## config.mk

```make
export PLATFORM = ihp-sg13g2
export DESIGN_NAME = shaper_filter_mc
export DESIGN_NICKNAME = d
export VERILOG_FILES = /design/src/rtl/shaper_pkg.sv /design/src/rtl/shaper_filter_mc_delay.sv /design/src/rtl/shaper_filter_mc.sv
export SDC_FILE = /design/constraint.sdc
export NUM_CORES = 2
export LEC_CHECK = 0
export BUFFER_PORTS_ARGS = -buffer_cell sg13g2_buf_2
export CORE_AREA = 35 35 764 549
export CTS_BUF_LIST = sg13g2_buf_4
export DETAILED_ROUTE_END_ITERATION = 8
export DIE_AREA = 0 0 799 584
export PLACE_DENSITY_LB_ADDON = 0.1
export SETUP_SLACK_MARGIN = 0.4
export SLEW_MARGIN = 5
export SYNTH_ARGS = -nofsm -noshare
export SYNTH_HDL_FRONTEND = slang
export SYNTH_SLANG_ARGS = --single-unit
```

## constraint.sdc

```tcl
create_clock -name clk -period 7.6 [get_ports clk]
set_input_delay 1.14 -clock clk [delete_from_list [all_inputs] [get_ports clk]]
set_output_delay 1.14 -clock clk [all_outputs]
set_load 0.01 [all_outputs]
```

## src/rtl/shaper_pkg.sv

```systemverilog
// shaper_pkg: config bundle, pipeline latency and output clamp
// helpers shared by the multi-channel recursive shaping filter.
package shaper_pkg;

  localparam int SHAPER_LAT = 4;
  localparam int CFG_KLW    = 8;
  localparam int CFG_MW     = 16;
  localparam int SAT_W      = 64;

  // Fields sized for the largest supported k/l/m widths;
  // narrower run-time values are zero-extended on load.
  typedef struct packed {
    logic [CFG_KLW-1:0] k;
    logic [CFG_KLW-1:0] l;
    logic [CFG_MW-1:0]  m1;
    logic [CFG_MW-1:0]  m2;
  } shaper_cfg_t;

  function automatic logic signed [SAT_W-1:0] sat_hi(
    input int w
  );
    logic [SAT_W-1:0] one;
    one = SAT_W'(1);
    return $signed((one << (w - 1)) - one);
  endfunction

  // Clamp v into the signed range of a w-bit word.
  function automatic logic signed [SAT_W-1:0] shaper_sat(
    input logic signed [SAT_W-1:0] v,
    input int                      w
  );
    logic signed [SAT_W-1:0] hi;
    logic signed [SAT_W-1:0] lo;
    hi = sat_hi(w);
    lo = ~hi;
    if (v > hi) return hi;
    if (v < lo) return lo;
    return v;
  endfunction

  function automatic logic shaper_clip(
    input logic signed [SAT_W-1:0] v,
    input int                      w
  );
    logic signed [SAT_W-1:0] hi;
    hi = sat_hi(w);
    return (v > hi) || (v < ~hi);
  endfunction

endpackage

```

## src/rtl/shaper_filter_mc_delay.sv

```systemverilog
// shaper_delay_line: per-channel sample history; registers taps
// x(n), x(n-k), x(n-l), x(n-l-1) with channel/valid (stage S1).
module shaper_delay_line
  import shaper_pkg::*;
#(
  parameter int NCH   = 4,
  parameter int IN_W  = 12,
  parameter int K_MAX = 15,
  parameter int L_MAX = 15,
  parameter int CW    = 2
) (
  input  logic               clk,
  input  logic               reset,
  input  logic               clear,
  input  logic               valid,
  input  logic [CW-1:0]      chan,
  input  logic [IN_W-1:0]    data,
  input  logic [CFG_KLW-1:0] k,
  input  logic [CFG_KLW-1:0] l,
  output logic               tap_valid,
  output logic [CW-1:0]      tap_chan,
  output logic [IN_W-1:0]    x_n,
  output logic [IN_W-1:0]    x_nk,
  output logic [IN_W-1:0]    x_nl,
  output logic [IN_W-1:0]    x_nl1
);

  // hist[c][i] holds x(n-1-i) of channel c
  localparam int HD = (K_MAX > L_MAX + 1) ? K_MAX : L_MAX + 1;

  logic [IN_W-1:0] hist [NCH][HD];
  logic [IN_W-1:0] row  [HD];
  logic [IN_W-1:0] nk;
  logic [IN_W-1:0] nl;
  logic [IN_W-1:0] nl1;
  logic            accept;

  assign accept = valid && (int'(chan) < NCH);

  always_comb begin
    for (int i = 0; i < HD; i++) row[i] = '0;
    for (int c = 0; c < NCH; c++)
      if (int'(chan) == c) row = hist[c];
    // k=0 selects x(n) itself so dk becomes 0
    nk  = (k == '0) ? data : '0;
    nl  = (l == '0) ? data : '0;
    nl1 = '0;
    for (int i = 0; i < HD; i++) begin
      if (int'(k) == i + 1) nk = row[i];
      if (int'(l) == i + 1) nl = row[i];
      if (int'(l) == i) nl1 = row[i];
    end
  end

  always_ff @(posedge clk or negedge reset) begin
    if (!reset) begin
      for (int c = 0; c < NCH; c++)
        for (int i = 0; i < HD; i++)
          hist[c][i] <= '0;
      tap_valid <= 1'b0;
      tap_chan  <= '0;
      x_n       <= '0;
      x_nk      <= '0;
      x_nl      <= '0;
      x_nl1     <= '0;
    end else if (clear) begin
      for (int c = 0; c < NCH; c++)
        for (int i = 0; i < HD; i++)
          hist[c][i] <= '0;
      tap_valid <= 1'b0;
    end else begin
      tap_valid <= accept;
      if (accept) begin
        tap_chan <= chan;
        x_n      <= data;
        x_nk     <= nk;
        x_nl     <= nl;
        x_nl1    <= nl1;
        for (int c = 0; c < NCH; c++) begin
          if (int'(chan) == c) begin
            hist[c][0] <= data;
            for (int i = 1; i < HD; i++)
              hist[c][i] <= hist[c][i-1];
          end
        end
      end
    end
  end

endmodule

```

## src/rtl/shaper_filter_mc.sv

```systemverilog
// shaper_filter_mc: time-multiplexed recursive pulse shaper.
// Ports: clk/reset, cfg_* + cfg_load, in_* stream, out_* stream, ovf.
module shaper_filter_mc
  import shaper_pkg::*;
#(
  parameter int NCH       = 4,
  parameter int IN_W      = 12,
  parameter int ACC_W     = 32,
  parameter int OUT_W     = 16,
  parameter int OUT_SHIFT = 4,
  parameter int K_MAX     = 15,
  parameter int L_MAX     = 15,
  parameter int COEF_W    = 8,
  localparam int CW = (NCH > 1) ? $clog2(NCH) : 1,
  localparam int KW = (K_MAX > 0) ? $clog2(K_MAX + 1) : 1,
  localparam int LW = (L_MAX > 0) ? $clog2(L_MAX + 1) : 1
) (
  input  logic              clk,
  input  logic              reset,
  input  logic              cfg_load,
  input  logic [KW-1:0]     cfg_k,
  input  logic [LW-1:0]     cfg_l,
  input  logic [COEF_W-1:0] cfg_m1,
  input  logic [COEF_W-1:0] cfg_m2,
  input  logic              in_valid,
  input  logic [CW-1:0]     in_chan,
  input  logic [IN_W-1:0]   in_data,
  output logic              out_valid,
  output logic [CW-1:0]     out_chan,
  output logic [OUT_W-1:0]  out_data,
  output logic              ovf
);

  shaper_cfg_t cfg;
  logic [KW-1:0] k_cl;
  logic [LW-1:0] l_cl;

  assign k_cl = (int'(cfg_k) > K_MAX) ? KW'(K_MAX) : cfg_k;
  assign l_cl = (int'(cfg_l) > L_MAX) ? LW'(L_MAX) : cfg_l;

  always_ff @(posedge clk or negedge reset) begin
    if (!reset) begin
      cfg <= '0;
    end else if (cfg_load) begin
      cfg.k  <= CFG_KLW'(k_cl);
      cfg.l  <= CFG_KLW'(l_cl);
      cfg.m1 <= CFG_MW'(cfg_m1);
      cfg.m2 <= CFG_MW'(cfg_m2);
    end
  end

  logic            t_valid;
  logic [CW-1:0]   t_chan;
  logic [IN_W-1:0] x_n;
  logic [IN_W-1:0] x_nk;
  logic [IN_W-1:0] x_nl;
  logic [IN_W-1:0] x_nl1;

  shaper_delay_line #(
    .NCH   (NCH),
    .IN_W  (IN_W),
    .K_MAX (K_MAX),
    .L_MAX (L_MAX),
    .CW    (CW)
  ) u_dly (
    .clk       (clk),
    .reset     (reset),
    .clear     (cfg_load),
    .valid     (in_valid),
    .chan      (in_chan),
    .data      (in_data),
    .k         (cfg.k),
    .l         (cfg.l),
    .tap_valid (t_valid),
    .tap_chan  (t_chan),
    .x_n       (x_n),
    .x_nk      (x_nk),
    .x_nl      (x_nl),
    .x_nl1     (x_nl1)
  );

  logic signed [ACC_W-1:0] p_arr [NCH];
  logic signed [ACC_W-1:0] q_arr [NCH];
  logic signed [ACC_W-1:0] s_arr [NCH];

  logic signed [ACC_W-1:0] k_ext, m1_ext, m2_ext;
  logic signed [ACC_W-1:0] dk, d1, p_old, p_new;
  logic signed [ACC_W-1:0] q_old, q_new, s_old, s_new;

  logic                    v2, v3;
  logic [CW-1:0]           ch2, ch3;
  logic signed [ACC_W-1:0] p2, s3;

  assign k_ext  = $signed(ACC_W'(cfg.k));
  assign m1_ext = $signed(ACC_W'(cfg.m1));
  assign m2_ext = $signed(ACC_W'(cfg.m2));

  assign dk = $signed(ACC_W'(x_n)) - $signed(ACC_W'(x_nk));
  assign d1 = $signed(ACC_W'(x_nl)) - $signed(ACC_W'(x_nl1));

  // Each array is read and written in one stage, so the same
  // channel on consecutive cycles sees its own update.
  always_comb begin
    p_old = '0;
    q_old = '0;
    s_old = '0;
    for (int c = 0; c < NCH; c++) begin
      if (int'(t_chan) == c) p_old = p_arr[c];
      if (int'(ch2) == c) begin
        q_old = q_arr[c];
        s_old = s_arr[c];
      end
    end
  end

  assign p_new = p_old + dk - k_ext * d1;
  assign q_new = q_old + m2_ext * p2;
  assign s_new = s_old + q_new + m1_ext * p2;

  logic signed [ACC_W-1:0] sh;
  logic signed [SAT_W-1:0] sh_w;
  logic [OUT_W-1:0]        out_d;
  logic                    clip;

  assign sh    = s3 >>> OUT_SHIFT;
  assign sh_w  = {{(SAT_W-ACC_W){sh[ACC_W-1]}}, sh};
  assign out_d = OUT_W'(shaper_sat(sh_w, OUT_W));
  assign clip  = shaper_clip(sh_w, OUT_W);

  always_ff @(posedge clk or negedge reset) begin
    if (!reset) begin
      for (int c = 0; c < NCH; c++) begin
        p_arr[c] <= '0;
        q_arr[c] <= '0;
        s_arr[c] <= '0;
      end
      v2        <= 1'b0;
      v3        <= 1'b0;
      ch2       <= '0;
      ch3       <= '0;
      p2        <= '0;
      s3        <= '0;
      out_valid <= 1'b0;
      out_chan  <= '0;
      out_data  <= '0;
      ovf       <= 1'b0;
    end else if (cfg_load) begin
      for (int c = 0; c < NCH; c++) begin
        p_arr[c] <= '0;
        q_arr[c] <= '0;
        s_arr[c] <= '0;
      end
      v2        <= 1'b0;
      v3        <= 1'b0;
      out_valid <= 1'b0;
      ovf       <= 1'b0;
    end else begin
      v2        <= t_valid;
      v3        <= v2;
      out_valid <= v3;
      if (t_valid) begin
        ch2 <= t_chan;
        p2  <= p_new;
        for (int c = 0; c < NCH; c++)
          if (int'(t_chan) == c) p_arr[c] <= p_new;
      end
      if (v2) begin
        ch3 <= ch2;
        s3  <= s_new;
        for (int c = 0; c < NCH; c++) begin
          if (int'(ch2) == c) begin
            q_arr[c] <= q_new;
            s_arr[c] <= s_new;
          end
        end
      end
      if (v3) begin
        out_chan <= ch3;
        out_data <= out_d;
        if (clip) ovf <= 1'b1;
      end
    end
  end

endmodule

```

==> results.json <==
{
  "gp_congestion": 0.526,
  "cts_tree": "built",
  "drt-metal2-wl_um": 169000,
  "finalMaxSlewViolations": 0,
  "syn_avg_cell_area_um2": 14.6,
  "die_h_um": 584,
  "wl_metal4_um": 11600,
  "hpwl_um": 338000,
  "worstSkewPairLatency_ns": 0.71,
  "diodes": 0,
  "crit_path_start_kind": "flop",
  "synth.distinct_cells": 39,
  "worstHoldPathType": "flop to flop",
  "yosys.area.top_type": "dfrbpq_1",
  "min_delay_path_depth": 2,
  "ant_nets": 0,
  "setup_tns_ns": 0,
  "metal3_length_um": 235000,
  "synthTopCellsByArea": "dfrbpq_1, a22oi_1, xnor2_1, mux4_1, nand2_1",
  "synthCells": 11400,
  "clkTransAtPathRegs_ns": 0.05,
  "routed_wl_um": 421000,
  "fin_hold_ws_ns": 0.287,
  "die_area_um2": 467000,
  "final.setup_skew_ns": 0.0582,
  "cts_buffer_depth": 4,
  "grt_use_total": 0.111,
  "r2r_slack_ns": 0.89,
  "synth_top_area_frac": 0.385,
  "period_needed_ns": 6.71,
  "yosys_register_bits": 1313,
  "syn2layout_area_growth_pct": 1.45,
  "drive_above_1_share": 0.0370,
  "drt-initial-drc-count": 4376,
  "cp_max_fo": 8,
  "ys_seq_area_frac": 0.385,
  "n_tap_cell": 0,
  "timing.final.crit_share": 0.883,
  "overflow": 0,
  "synth_top_flop_cell": "dfrbpq_1",
  "synth_warnings": 1,
  "antenna_found_initial": 3,
  "ios": 62,
  "core.rowCount": 135,
  "vias": 81500,
  "hold_viol": 0,
  "nets": 11600,
  "route.detailed.drc": 0,
  "grt_max_degree": 9,
  "crit_arrival_ns": 7.26,
  "timing.fmax_ghz": 0.149,
  "drv_fanout": 0,
  "wl_per_cell_um": 36.0,
  "end_kind": "flop",
  "grt_pass1_wl_um": 620000,
  "reg2reg_from": "p2[3]",
  "grt_pass1_vias": 83400,
  "grt_setup_unrepaired": "no",
  "crit_start": "p2[3]",
  "vias_per_cell": 6.98,
  "critical-path-max-stage-delay_ns": 0.34,
  "r2r_cells": 36,
  "coreArea_um2": 372000,
  "root_buffer": "buf_4",
  "worstPathRequired_ns": 8.15,
  "slew_headroom": 0.530,
  "cts_sinks": 1313,
  "syn-num-nets": 11500,
  "numPortBuffers": 61,
  "slowest_stage": "a22oi_1",
  "r2r-end": "s_arr[30]",
  "die_x_um": 799,
  "hp-start": "p_arr[79]",
  "hold_end": "p_arr[79]",
  "synth_area_um2": 167000,
  "worstSetupPathType": "flop to flop",
  "crit_top_cell": "xnor2_1",
  "numCtsBuffers": 265,
  "status": "completed",
  "start_util": 0.449,
  "htree_levels": 5,
  "final-setup-viol-count": 0,
  "max-cap-violations": 0,
  "worst_pin_slew_ns": 1.18,
  "dr.pass1.iters": 5
}
-- metal layers --
| layer | global-route usage | up-vias | share of wire |
|---|---|---|---|
| Metal5 | 0.00414 | - | 0.014 |
| Metal1 | - | 40500 | - |
| Metal4 | 0.00203 | 314 | 0.028 |
| Metal3 | 0.232 | 2322 | 0.56 |
| Metal2 | 0.202 | 38400 | 0.40 |
-- metrics by stage --
step / util / cell area [um2] / cells / setup slack [ns]
global route: 0.455 / 169000 / 11700 / 0.417
CTS: 0.454 / 169000 / 11700 / 0.650
finish: 0.455 / 169000 / 11700 / 0.892
floorplan: - / 167000 / 11400 / 2.22
global placement: 0.442 / 164000 / 11300 / 0.776
detailed placement: 0.442 / 164000 / 11300 / 0.710
-- worst max path at each step --
| stage | endpoint | slack (ns) |
|---|---|---|
| after global placement | s_arr[30] | 0.78 |
| after detailed placement | p_arr[95] | 0.71 |
| after CTS | s_arr[126] | 0.65 |
| final | s_arr[30] | 0.89 |
| after floorplan | p_arr[127] | 2.22 |
| after global routing | s_arr[62] | 0.42 |
-- state kept, by name (all words and copies together), names as in the netlist --
name,count
u_dly.hist,768
p_arr,128
q_arr,128
s_arr,128
p2,32
s3,28
cfg,24
out_data,16
u_dly.x_n,12
u_dly.x_nk,12
u_dly.x_nl1,12
u_dly.x_nl,12
ch2,2
ch3,2
out_chan,2
u_dly.tap_chan,2
out_valid,1
ovf,1
u_dly.tap_valid,1
v2,1
v3,1
-- area by class of cell --
cell class / count / area [um2]
clock buffer: 265 / 3850
clock inverter: 132 / 835
fill: 22500 / 203000
inverter: 1024 / 5570
multi-input combinational: 7803 / 86200
sequential: 1313 / 64300
timing repair buffer: 1154 / 8590
-- timing repair --
item,CTS,global route
gates resized for setup,0,3
hold buffers,0,0
setup buffers,0,31
endpoints found under the setup margin,0,64
-- layout by cell type (no fill, tap or decap), types with 2 or more instances in the layout --
cell      instances
nand3_1         165
nand2_1        1390
inv_4            13
inv_2            25
xnor2_1         805
buf_8             4
a21o_2            2
or3_1            31
and3_1           40
nor2_1          747
a221oi_1        124
a21o_1          139
a22oi_1        1209
inv_1          1118
a21oi_1         565
and4_1           20
mux2_1           94
buf_4           267
o21ai_1         863
mux4_1          286
nand2_2           5
nor3_2            5
nor2b_1         106
nor4_1           35
xor2_1          207
buf_2            76
nor3_1          157
nand3b_1         27
or2_1           177
nand2b_1        160
nor4_2            9
a21oi_2          19
nor2_2            4
buf_1          1072
dfrbpq_1       1313
and2_1          235
nor2b_2           2
or4_1            18
nand4_1         156
-- worst max-delay path: cells and delay by family, from the launching register on --
family,cells,cell delay [ns]
simple gates,13,2.06
compound gates,11,2.00
xor+xnor,7,1.32
buf+inv,4,0.68
flops,1,0.27
mux,1,0.23
-- synthesized netlist by cell type (all sizes together) (162+ instances only) --
master	instances
nor3	162
xor2	207
or2	177
dfrbpq	1313
a21oi	584
nand2	1395
mux4	286
nor2	751
buf	1307
xnor2	805
inv	1024
o21ai	863
nand3	165
and2	235
a22oi	1209
-- kinds of logic (layout without fill, tap and decap cells) --
kind of cell / after synthesis / after routing / share of synthesized area
xor gates and xnor gates: 1012 / 1012 / 0.0880
and+or+nand+nor: 3490 / 3490 / 0.173
AOI/OAI and AO/OA: 2921 / 2921 / 0.179
muxes: 380 / 380 / 0.0755
DFF: 1313 / 1313 / 0.385
buffers and inverters: 2331 / 2575 / 0.0986
Power is left out: the tool's default activity adds up to more than one toggle a clock period on the data nets, which glitch-free logic cannot reach.
